===== src/rtl/sie_pkg.sv =====
// Shared types and constants for the SIE transmit path.
package sie_pkg;

  typedef enum logic [1:0] {
    IDLE,
    PID,
    PAYLOAD,
    CRC
  } sie_tx_state_t;

  typedef enum logic [1:0] {
    TOKEN,
    DATA,
    HS
  } sie_pkt_t;

  localparam int unsigned SIE_PID_BITS   = 8;
  localparam int unsigned SIE_CRC5_BITS  = 5;
  localparam int unsigned SIE_CRC16_BITS = 16;

  // PID byte as sent on the wire: pid[3:0] then its complement, LSB first.
  function automatic logic [7:0] sie_pid_frame(input logic [3:0] p);
    return {~p, p};
  endfunction

endpackage


===== src/rtl/sie_phase_cnt.sv =====
// Loadable down-counter for phase bit counts; 'last' flags the final bit.
// Decrements only while non-zero, so it never wraps.
module sie_phase_cnt #(
  parameter int unsigned W = 10
) (
  input  logic         clk,
  input  logic         rst,
  input  logic         load,
  input  logic [W-1:0] load_val,
  input  logic         dec,
  output logic         last
);

  logic [W-1:0] cnt_q;
  logic [W-1:0] cnt_d;

  // Next count: load takes priority over a decrement in the same cycle.
  always_comb begin
    cnt_d = cnt_q;
    if (load) begin
      cnt_d = load_val;
    end else if (dec && (cnt_q != '0)) begin
      cnt_d = cnt_q - 1'b1;
    end
  end

  // Count register, asynchronous active-low reset.
  always_ff @(posedge clk or negedge rst) begin
    if (!rst) begin
      cnt_q <= '0;
    end else begin
      cnt_q <= cnt_d;
    end
  end

  assign last = (cnt_q == W'(1));

endmodule


===== src/rtl/sie_tx_mux.sv =====
// Transmit packet sequencer: PID -> payload -> CRC with bit handshake.
// Build option: define SIE_TX_MUX_HS_EN to support handshake (PID-only) packets.
module sie_tx_mux
  import sie_pkg::*;
#(
  parameter int unsigned TOKEN_BITS = 11,
  parameter int unsigned MAX_BYTES  = 64,
  parameter int unsigned LEN_W      = $clog2(MAX_BYTES + 1)
) (
  input  logic             clk,
  input  logic             rst,
  input  logic             token_pkt,
  input  logic             data_pkt,
  input  logic             hs_pkt,
  input  logic [3:0]       pid,
  input  logic [LEN_W-1:0] data_len,
  input  logic             stream5,
  input  logic             stream16,
  input  logic             crc5,
  input  logic             crc16,
  input  logic             bit_en,
  output logic             out_to_stuff,
  output logic             out_valid,
  output logic             stream_adv,
  output logic             crc_adv,
  output logic             busy,
  output logic             done,
  output logic             err
);

  localparam int unsigned CNT_W = $clog2(MAX_BYTES * 8 + 1);

  sie_tx_state_t    state_q, state_d;
  sie_pkt_t         type_q, type_d;
  logic [7:0]       pid_sr_q, pid_sr_d;
  logic [CNT_W-1:0] pay_bits_q, pay_bits_d;
  logic             busy_q, busy_d;
  logic             done_q, done_d;
  logic             err_q, err_d;

  logic             cnt_load;
  logic [CNT_W-1:0] cnt_val;
  logic             cnt_last;
  logic             consume;

  logic             hs_req;
  logic             any_start;
  logic             multi_start;
  logic             len_clamp;
  logic [LEN_W-1:0] len_eff;
  logic [CNT_W-1:0] len_bits;

`ifdef SIE_TX_MUX_HS_EN
  assign hs_req = hs_pkt;
`else
  logic hs_unused;
  assign hs_unused = hs_pkt;
  assign hs_req    = 1'b0;
`endif

  assign any_start   = token_pkt | data_pkt | hs_req;
  assign multi_start = (token_pkt & (data_pkt | hs_req)) | (data_pkt & hs_req);
  assign len_clamp   = (data_len > LEN_W'(MAX_BYTES));
  assign len_eff     = len_clamp ? LEN_W'(MAX_BYTES) : data_len;
  assign len_bits    = CNT_W'({len_eff, 3'b000});

  assign out_valid = (state_q != IDLE);
  assign consume   = out_valid & bit_en;

  sie_phase_cnt #(.W(CNT_W)) u_phase_cnt (
    .clk      (clk),
    .rst      (rst),
    .load     (cnt_load),
    .load_val (cnt_val),
    .dec      (consume),
    .last     (cnt_last)
  );

  // Serial bit select and source advance strobes for the current phase.
  always_comb begin
    out_to_stuff = 1'b0;
    stream_adv   = 1'b0;
    crc_adv      = 1'b0;
    case (state_q)
      IDLE:    ;
      PID:     out_to_stuff = pid_sr_q[0];
      PAYLOAD: begin
        out_to_stuff = (type_q == TOKEN) ? stream5 : stream16;
        stream_adv   = bit_en;
      end
      CRC:     begin
        out_to_stuff = (type_q == TOKEN) ? crc5 : crc16;
        crc_adv      = bit_en;
      end
    endcase
  end

  // Sequencer next-state, phase counter loads and registered status pulses.
  always_comb begin
    state_d    = state_q;
    type_d     = type_q;
    pid_sr_d   = pid_sr_q;
    pay_bits_d = pay_bits_q;
    done_d     = 1'b0;
    err_d      = 1'b0;
    cnt_load   = 1'b0;
    cnt_val    = '0;
    case (state_q)
      IDLE: begin
        if (any_start) begin
          state_d  = PID;
          pid_sr_d = sie_pid_frame(pid);
          cnt_load = 1'b1;
          cnt_val  = CNT_W'(SIE_PID_BITS);
          err_d    = multi_start | (!token_pkt & data_pkt & len_clamp);
          if (token_pkt) begin
            type_d = TOKEN;
          end else if (data_pkt) begin
            type_d     = DATA;
            pay_bits_d = len_bits;
          end else begin
            type_d = HS;
          end
        end
      end
      PID: begin
        err_d = any_start;
        if (bit_en) begin
          pid_sr_d = {1'b0, pid_sr_q[7:1]};
          if (cnt_last) begin
            if (type_q == TOKEN) begin
              state_d  = PAYLOAD;
              cnt_load = 1'b1;
              cnt_val  = CNT_W'(TOKEN_BITS);
            end
`ifdef SIE_TX_MUX_HS_EN
            else if (type_q == HS) begin
              state_d = IDLE;
              done_d  = 1'b1;
            end
`endif
            else if (pay_bits_q == '0) begin
              state_d  = CRC;
              cnt_load = 1'b1;
              cnt_val  = CNT_W'(SIE_CRC16_BITS);
            end else begin
              state_d  = PAYLOAD;
              cnt_load = 1'b1;
              cnt_val  = pay_bits_q;
            end
          end
        end
      end
      PAYLOAD: begin
        err_d = any_start;
        if (bit_en && cnt_last) begin
          state_d  = CRC;
          cnt_load = 1'b1;
          cnt_val  = (type_q == TOKEN) ? CNT_W'(SIE_CRC5_BITS) : CNT_W'(SIE_CRC16_BITS);
        end
      end
      CRC: begin
        err_d = any_start;
        if (bit_en && cnt_last) begin
          state_d = IDLE;
          done_d  = 1'b1;
        end
      end
    endcase
    busy_d = (state_d != IDLE);
  end

  // State and registered outputs, asynchronous active-low reset.
  always_ff @(posedge clk or negedge rst) begin
    if (!rst) begin
      state_q    <= IDLE;
      type_q     <= TOKEN;
      pid_sr_q   <= '0;
      pay_bits_q <= '0;
      busy_q     <= 1'b0;
      done_q     <= 1'b0;
      err_q      <= 1'b0;
    end else begin
      state_q    <= state_d;
      type_q     <= type_d;
      pid_sr_q   <= pid_sr_d;
      pay_bits_q <= pay_bits_d;
      busy_q     <= busy_d;
      done_q     <= done_d;
      err_q      <= err_d;
    end
  end

  assign busy = busy_q;
  assign done = done_q;
  assign err  = err_q;

endmodule


===== config.mk =====
export PLATFORM = ihp-sg13g2
export DESIGN_NAME = sie_tx_mux
export DESIGN_NICKNAME = d
export VERILOG_FILES = /design/src/rtl/sie_pkg.sv /design/src/rtl/sie_phase_cnt.sv /design/src/rtl/sie_tx_mux.sv
export SDC_FILE = /design/constraint.sdc
export NUM_CORES = 1
export LEC_CHECK = 0
export BUFFER_PORTS_ARGS = -buffer_cell sg13g2_buf_1
export CAP_MARGIN = 20
export CORE_MARGIN = 20
export CORE_UTILIZATION = 33
export CTS_CLUSTER_DIAMETER = 100
export CTS_CLUSTER_SIZE = 8
export DETAILED_ROUTE_END_ITERATION = 12
export HOLD_SLACK_MARGIN = 0.12
export PLACE_DENSITY_LB_ADDON = 0.05
export SYNTH_ARGS = -nofsm -noshare
export SYNTH_HDL_FRONTEND = slang
export SYNTH_SLANG_ARGS = --single-unit

===== constraint.sdc =====
create_clock -name clk -period 1.4 [get_ports clk]
set_input_delay 0 -clock clk [delete_from_list [all_inputs] [get_ports clk]]
set_output_delay 0 -clock clk [all_outputs]
set_load 0.02 [all_outputs]

* After elaboration in Yosys (flattened, before gate mapping)
Cells that the tools add are included.
** Storage, ports and cells
- Logic and storage cells :: 76
- Register bits :: 32
** Cells by class
- Add/subtract/negate cells :: 1
- Muxes and demuxes :: 37
- Equal/unequal tests :: 6
- Reduce and logical (&&, ||, !) cells :: 15
- $lt $le $gt $ge :: 1
- Bitwise operators :: 8
** Operators with widths (count)
- 10-bit 2-to-1 mux :: 6
- 10-bit case mux with 3 select lines :: 1
- 8-bit 2-to-1 mux :: 2
- 8-bit case mux with 2 select lines :: 1
- 2-bit 2-to-1 mux :: 7
- 1-bit 2-to-1 mux :: 12
- 10-bit by 1-bit equality test with 1-bit output (second input constant) :: 1
- 10-bit logical NOT :: 1
- 5-bit 2-to-1 mux :: 2
- 10-bit nonzero test :: 1
- 10-bit by 1-bit subtractor with 10-bit output (second input constant) :: 1
- 2-bit case mux with 4 select lines :: 1
- 2-bit nonzero test :: 4
- 7-bit > comparator (second input constant) :: 1
- 7-bit 2-to-1 mux :: 1
- 1-bit case mux with 3 select lines :: 2
- 1-bit bitwise AND :: 4
- 2-bit equality test (second input constant) :: 2
- 2-bit logical NOT :: 2
- 4-bit 2-to-1 mux :: 1
- 2-bit inequality test (second input constant) :: 2
- 4-bit inverter :: 1
- 4-bit AND reduction :: 1
- 3-bit AND reduction :: 1
- other kinds (8) :: 10

* Longest topological paths before layout
Gate-level depths: netlist of the first run.
- Depth after elaboration :: 7
- Mapped depth :: 8

* Modules after synthesis
A second synthesis of the first run with hierarchy kept.
** Second synthesis, totals
- Cells, all modules :: 193
- Area total of the unflattened synthesis :: 3318.2 um^2
** Modules (own cells, without submodules)
- sie_tx_mux :: times used 1, seq. area each 1077.8 um^2, cells each 117, area an instance 2237.1 um^2
- sie_phase_cnt :: times used 1, seq. area each 489.9 um^2, cells each 76, area an instance 1081.1 um^2

* Least setup slack after synthesis of the first run
Ideal clock, no wire load.
- Path type :: flip-flop to flip-flop
- From :: register u_phase_cnt.cnt_q[2]
- To :: register u_phase_cnt.cnt_q[6]
- Setup slack :: 185 ps
- Data required time :: 1262 ps
- Arrival :: 1077 ps
- Library setup time :: 138 ps
- Stages on the path, launching flop included :: 7
- Clock period less this slack :: 1215 ps
- Cells stage by stage :: dfrbpq_1 > or4_1 > nor4_2 > buf_8 > and4_1 > o21ai_1 > a221oi_1
** Between the ends
- Word-level cells in the longest chain between the ends :: 5
- Elaborated cells on any way between the ends :: 15
- Those cells by class :: 1 x add/sub; 1 x eq/ne; 9 x mux; 4 x reduce/logical
** Ends and longest elaborated chain
- start: declaration :: line sie_phase_cnt.sv:14 : logic [W-1:0] cnt_q;
- start signal: assignment :: line sie_phase_cnt.sv:32 : cnt_q <= cnt_d;
- parallel branches: the longest is 5 deep, another holds 10-bit by 1-bit subtractor with 10-bit output
Parallel ways; which one is timed is not known. The select of a mux whose other input is x is not followed.
A chain may end at the register's enable or synchronous reset.

* Worst setup path after layout of the first run
- From :: input port data_len[6]
- To :: register pay_bits_q[5]
** Between the ends
- Word-level cells in the longest chain between the ends :: 2
** Ends and longest elaborated chain
- start: declaration :: line sie_tx_mux.sv:16 : input logic [LEN_W-1:0] data_len,
- 7-bit > comparator :: line sie_tx_mux.sv:63 : assign len_clamp = (data_len > LEN_W'(MAX_BYTES));
- 7-bit 2-to-1 mux :: line sie_tx_mux.sv:64 : assign len_eff = len_clamp ? LEN_W'(MAX_BYTES) : data_len;
- end signal: assignment :: line sie_tx_mux.sv:187 : pay_bits_q <= pay_bits_d;
- end: declaration :: line sie_tx_mux.sv:36 : logic [CNT_W-1:0] pay_bits_q, pay_bits_d;
Every way passes these cells.

==> metrics.md, run 1 <==
| Metric | Value |
|---|---|
| Vias in the first global route | 1807 |
| Ratio of cells with drive above 1 in the final layout | 5.50% |
| Post-DP Area | between 3000 and 4000 sq um |
| Register area | 1570 sq um |
| Max Fclk | roughly 750 MHz |
| Post-synthesis sequential area ratio | a little under half |
| YS warnings | 1 |
| CP arrival | approximately 1.4 ns |
| Tot GR Track Use | between 5 and 6% |
| Largest net degree at the start of global routing | 9 |
| Place WS | about 0.056 ns |
| Die area | 19600 sq um |
| DIE WIDTH | 140 microns |
| Routed Antenna Nets | 0 |
| Least-Margin Pin Slew | 0.272 ns |
| Max Cap Viol | 0 |
| Clk Latency, worst-skew pair | roughly 0.23 ns |
| Bufs on Longest Clock Path | 2 |
| Final Slew Violations | 0 |
| Initial antenna violation count | 0 |
| Flops & latches, synth | 32 |
| Slew HR | between 80% and 90% |
| Required time of the critical path | about 1.5 ns |
| Fill count | 620 |
| HP Class | input pin to flip-flop |
| Skew final | roughly 0.0073 ns |
| Run status | finished clean |
| DP Cell Count | between 200 and 300 |
| Max-fanout violation count | 0 |
| Pleak | 345 nW |
| Post-Syn Area | between 3000 and 4000 sq um |
| Post-synth cell types | 31 |
| Tot Pwr | 3.49 mW |
| Synthesized instance count | 215 |
| Worst Slack Setup Final | about 0.066 ns |
| Final setup fails | 0 |
| Fin crit period | ~1.3 ns |
| Wire length per cell | around 24 microns |
| CP max FO | 8 |
| Worst vdd ir | roughly 6.4 mV |
| Syn Nets | 236 |
| Row count | 25 |
| Fin Setup TNS | 0 ns |
| WS Path Type | input pin to flip-flop |
| CTS root buf | buf_4 |
| Fin nets | 314 |
| Port bufs | 26 |
| IO Pins | 28 |
| # DRC | 0 |
| Power Dens Cells | roughly 850 nW/um^2 |
| Core Region | about 9400 sq um |
| Tapcell Cnt | 0 |
| Routed wire length | approximately 7000 microns |
| Most frequent cells in the layout | buf_1, dfrbpq_1, nand2_1 |
| Diode count | 0 |
| DRT iter0 DRCs | between 100 and 150 |
| DIE HEIGHT | around 140 microns |
| CP Launch Type | input pin |
| Initial core utilization | between 30% and 40% |
| CTS tree | done |
| Via Count | 1734 |
| P&R area growth vs syn | 23.8% |
| Gpl congestion | about 0.49 |
| Clock transition at the registers of the reported paths | approximately 0.040 ns |
| Num CTS Buffers | 9 |
| Fin cells | about 290 |
| DR pass1 iterations | 4 |
| Post-route clock period utilization | 95.3% |
| CTS H-Tree Depth | 3 |
| Vias per cell | 5.96 |
| GR Overflow Total | 0 |
| Syn_area_per_cell | around 15 sq um |
| Final core occ | 43.5% |
| Post-DP HPWL | 5170 microns |
| CTS sink count | 32 |
| Post-layout instance area | 4080 sq um |
| First-pass GRT wire length | 11200 microns |
| Area of the multi-input gates | between 1500 and 2000 sq um |
| Most common cell after layout, fill and taps aside | buf_1 |
| Worst Setup End Kind | flip-flop |
| Worst hold slack | ~0.18 ns |
| Fin. Hold Viols | 0 |
## report_power, final
part           total [mW]  internal [mW]  switching (mW)
Sequential           1.87           1.72           0.150
Combinational        1.15          0.494           0.661
Clock               0.460          0.235           0.225
## area by class of cell
| cell class | instances | area share, % |
|---|---|---|
| multi-input cells | 156 | 37.4 |
| flip-flops and latches | 32 | 38.4 |
| clock buffers | 9 | 3.20 |
| inverters | 16 | 2.18 |
| repair buffers | 78 | 18.8 |
## final timing paths
check                                      from              endpoint  slack [ns]  cells after the start
setup / recovery                    data_len[6]         pay_bits_q[5]        0.07                      6
hold / removal                           bit_en                  done        0.18                      5
setup reg to reg           u_phase_cnt.cnt_q[3]  u_phase_cnt.cnt_q[8]        0.11                      6
hold reg to reg                     pid_sr_q[5]           pid_sr_q[5]        0.28                      2
max in group asynchronous                   rst  u_phase_cnt.cnt_q[1]        0.60                      3
min in group asynchronous                   rst           pid_sr_q[6]        0.48                      2
## repair_timing
item	CTS	global route
gates resized for setup	0	1
endpoints found under the setup margin	0	9
endpoints found under the hold margin	18	0
hold buffers	22	0
setup buffers	0	1
## logic make-up (layout without fill, tap and decap cells)
group | Yosys count | in the layout | synth area share, %
AOI/OAI and AO/OA | 51 | 51 | 15.8
xor gates and xnor gates | 1 | 1 | 0.440
buffers and inverters | 27 | 103 | 6.27
DFF | 32 | 32 | 47.6
muxes | 5 | 5 | 2.75
and+or+nand+nor | 99 | 99 | 27.2
## cell usage after synthesis
library cell  instances  area, sq um
a221oi_1              9          131
buf_4                 2         29.0
nor2b_2               1         12.7
buf_8                 1         23.6
or3_1                 2         25.4
nor2_1                9         65.3
nand2b_1              7         63.5
nor3_1                5         45.4
nand4_1               6         65.3
dfrbpq_1             32         1570
nand2_1              32          232
mux2_1                5         90.7
and3_1                2         25.4
a22oi_1               5         54.2
o21ai_1              21          191
xnor2_1               1         14.5
or4_1                 2         29.0
and4_1                2         29.0
nor2b_1               3         27.2
buf_1                 4         29.0
buf_2                 4         36.3
or2_1                 6         54.4
nor4_1                2         21.8
nand3_1              10         90.7
nand3b_1              1         12.7
a21oi_1              16          145
nor4_2                1         21.8
inv_2                 1         7.26
and2_1                7         63.5
inv_1                15         81.6
nor2_2                1         10.9
## state kept, by name (all words and copies together), names as in the netlist
| name | count |
|---|---|
| pay_bits_q | 7 |
| busy | 1 |
| type_q | 2 |
| state_q | 2 |
| u_phase_cnt.cnt_q | 10 |
| err | 1 |
| pid_sr_q | 8 |
| done | 1 |
## critical path: stages
cell and delay [ns]:
dlygate4sd3_1 0.35, buf_1 0.13, nand2b_1 0.10, dlygate4sd3_1 0.38, o21ai_1 0.09, dlygate4sd3_1 0.39
## layer usage
| metal | up-vias | routed length [microns] | GRT usage (%) |
|---|---|---|---|
| Metal5 | - | 0 | 0 |
| Metal3 | 21 | 3180 | 8.18 |
| Metal1 | 934 | - | - |
| Metal4 | 0 | 65 | 0 |
| Metal2 | 779 | 3740 | 13.1 |
Note: power is estimated with default switching activity, not from simulation.
==> run 2, diff against run 1 <==
==> constraint.sdc (replaced) <==
create_clock -name clk -period 1.1 [get_ports clk]
set_input_delay 0 -clock clk [delete_from_list [all_inputs] [get_ports clk]]
set_output_delay 0 -clock clk [all_outputs]
set_load 0.02 [all_outputs]
==> run 2 against run 1 <==
Compared with the run above: the run now ends with setup timing unresolved; sequential share of layout area is 3.2 points lower; sequential power increased by 27%; clock-buffer cell count is 7 higher; wire length grew 13%; cell count up 12%; critical path depth grew 1; critical path type is now flip-flop to flip-flop; highest routed layer unchanged.
==> metrics.md, run 2 (same netlist as run 1, synthesis figures left out) <==
| Metric | Value |
|---|---|
| Run status | finished, violations left |
| Failing checks | setup timing |
| DIE WIDTH | roughly 140 microns |
| Power Dens Cells | around 1100 nW/um^2 |
| Worst r2r path cells | 7 |
| Core Region | ~9400 sq um |
| Via Count | ~2000 |
| Vias in the first global route | around 2000 |
| GR Overflow Total | 0 |
| Skew final | between 0.003 and 0.004 ns |
| Fin. Hold Viols | 0 |
| Initial antenna violation count | 0 |
| Reg2reg start | u_phase_cnt.cnt_q[4] |
| Post-route clock period utilization | 106% |
| CP arrival | 1.26 ns |
| Hold depth | 4 |
| Port bufs | 26 |
| Most common cell after layout, fill and taps aside | buf_1 |
| IO Pins | 28 |
| Diode count | 0 |
| DP Cell Count | 283 |
| Slew HR | about nine tenths |
| # DRC | 0 |
| Pleak | around 330 nW |
| Final Slew Violations | 0 |
| HP Class | input pin to flip-flop |
| RSZ-0062 raised after global routing | true |
| Row count | 25 |
| Routed wire length | a little under 8000 microns |
| Die area | 19600 sq um |
| Wire length per cell | 24.2 microns |
| Largest net degree at the start of global routing | 9 |
| Max Fclk | between 800 and 900 MHz |
| DRT iter0 DRCs | about 150 |
| CTS tree | done |
| Num CTS Buffers | 9 |
| Crit Reg-Reg Endpoint | u_phase_cnt.cnt_q[2] |
| Gpl congestion | 0.484 |
| DIE HEIGHT | about 140 microns |
| Tapcell Cnt | 0 |
| CTS sink count | 32 |
| Fin cells | 326 |
| WS Path Type | flip-flop to flip-flop |
| Max-fanout violation count | 0 |
| Bufs on Longest Clock Path | 2 |
| Most frequent cells in the layout | buf_1, nand2_1, dfrbpq_1 |
| Worst Slack Setup Final | -0.0620 ns |
| Max Cap Viol | 0 |
| Routed Antenna Nets | 0 |
| P&R area growth vs syn | 35.6% |
| Tot Pwr | slightly below 5 mW |
| Worst vdd ir | between 9 and 10 mV |
| Vias per cell | 5.99 |
| CTS root buf | buf_4 |
| First-pass GRT wire length | approximately 13000 microns |
| Hold Path Sink | type_q[0] |
| Post-DP HPWL | a little under 6000 microns |
| Fin crit period | about 1.2 ns |
| CP Launch Type | flip-flop |
| Largest regs | u_phase_cnt.cnt_q: 10 flops, pid_sr_q: 8 flops, pay_bits_q: 7 flops |
| Top reg by flops | u_phase_cnt.cnt_q |
| Ratio of cells with drive above 1 in the final layout | approximately 13% |
| Initial core utilization | a little over a third |
| Required time of the critical path | about 1.2 ns |
| Tot GR Track Use | 5.82% |
| Clk Latency, worst-skew pair | 0.22 ns |
| CTS H-Tree Depth | 3 |
| Fill count | roughly 590 |
| Clock transition at the registers of the reported paths | ~0.040 ns |
| Max reg flops | 10 |
| Fin nets | between 300 and 400 |
| Worst reg2reg setup slack | -0.06 ns |
| DR pass1 iterations | 4 |
| Final setup fails | 11 |
| Worst Setup End Kind | flip-flop |
| CP max FO | 4 |
| Least-Margin Pin Slew | about 0.25 ns |
| Hold wc startpoint | token_pkt |
run 2: cell count changes in the layout (fill, tap and decap cells not counted), moves of 2 or more:
cell	before	now
buf_1	54	80
buf_2	2	6
buf_8	0	4
dfrbpq_1	32	28
dfrbpq_2	0	4
nand2_1	31	28
nand2_2	1	4
nor2_1	9	6
nor2_2	1	4
and2_1	7	5
and2_2	0	2
buf_4	9	11
run 2: area by class of cell:
| class | count | area, sq um | area share, % |
|---|---|---|---|
| inverter | 16 | 88.9 | 1.99 |
| clock buffer | 16 | 181 | 4.06 |
| sequential | 32 | 1570 | 35.2 |
| timing repair buffer | 106 | 1050 | 23.5 |
| multi-input combinational | 156 | 1570 | 35.2 |
run 2: power by group:
part	total [mW]	switching (mW)	internal (mW)
Clock	0.675	0.304	0.370
Sequential	2.38	0.182	2.20
Combinational	1.86	1.01	0.848
Total	4.92	1.50	3.42
run 2: worst max-delay path by stage:
stage / slack, ns / start / cells past startpoint / endpoint
finish: -0.06 / u_phase_cnt.cnt_q[4] / 7 / u_phase_cnt.cnt_q[2]
global route: -0.15 / u_phase_cnt.cnt_q[4] / 7 / u_phase_cnt.cnt_q[6]
CTS: -0.07 / u_phase_cnt.cnt_q[4] / 7 / u_phase_cnt.cnt_q[2]
detailed placement: -0.08 / u_phase_cnt.cnt_q[4] / 7 / u_phase_cnt.cnt_q[2]
global placement: -0.05 / u_phase_cnt.cnt_q[4] / 5 / u_phase_cnt.cnt_q[5]
floorplan: -0.02 / u_phase_cnt.cnt_q[4] / 7 / u_phase_cnt.cnt_q[3]
run 2: repair_timing:
action	4_1_cts	5_1_grt
setup buffers	3	3
setup endpoints to repair	17	28
endpoints found under the hold margin	15	0
hold buffers	21	0
pin swaps	11	9
gates resized for setup	7	14
run 2: critical path: stages (launching register included):
cell and delay [ns]:
dfrbpq_2 0.19, or4_1 0.22, nor4_2 0.14, buf_1 0.12, o21ai_1 0.10, buf_2 0.12, nand3_1 0.06, a221oi_1 0.09
run 2: layer usage:
layer,up-vias,GRT usage [%],routed length (microns)
Metal5,-,0,0
Metal1,1000,-,-
Metal2,881,15.4,4150
Metal4,0,0.239,407
Metal3,72,8.52,3320
run 2: through the flow:
stage / util (%) / hold slack [ns] / setup WS (ns) / TNS, ns / area, sq um
after CTS: 46.8 / 0.141 / -0.0706 / -0.491 / 4390
after detailed placement: 40.7 / 0.170 / -0.0792 / -0.481 / 3820
final: 47.6 / 0.152 / -0.0620 / -0.442 / 4470
after global placement: 40.7 / 0.171 / -0.0520 / -0.410 / 3820
after global routing: 47.6 / 0.148 / -0.153 / -1.50 / 4470
after floorplan: - / 0.0813 / -0.0243 / -0.0570 / 3320
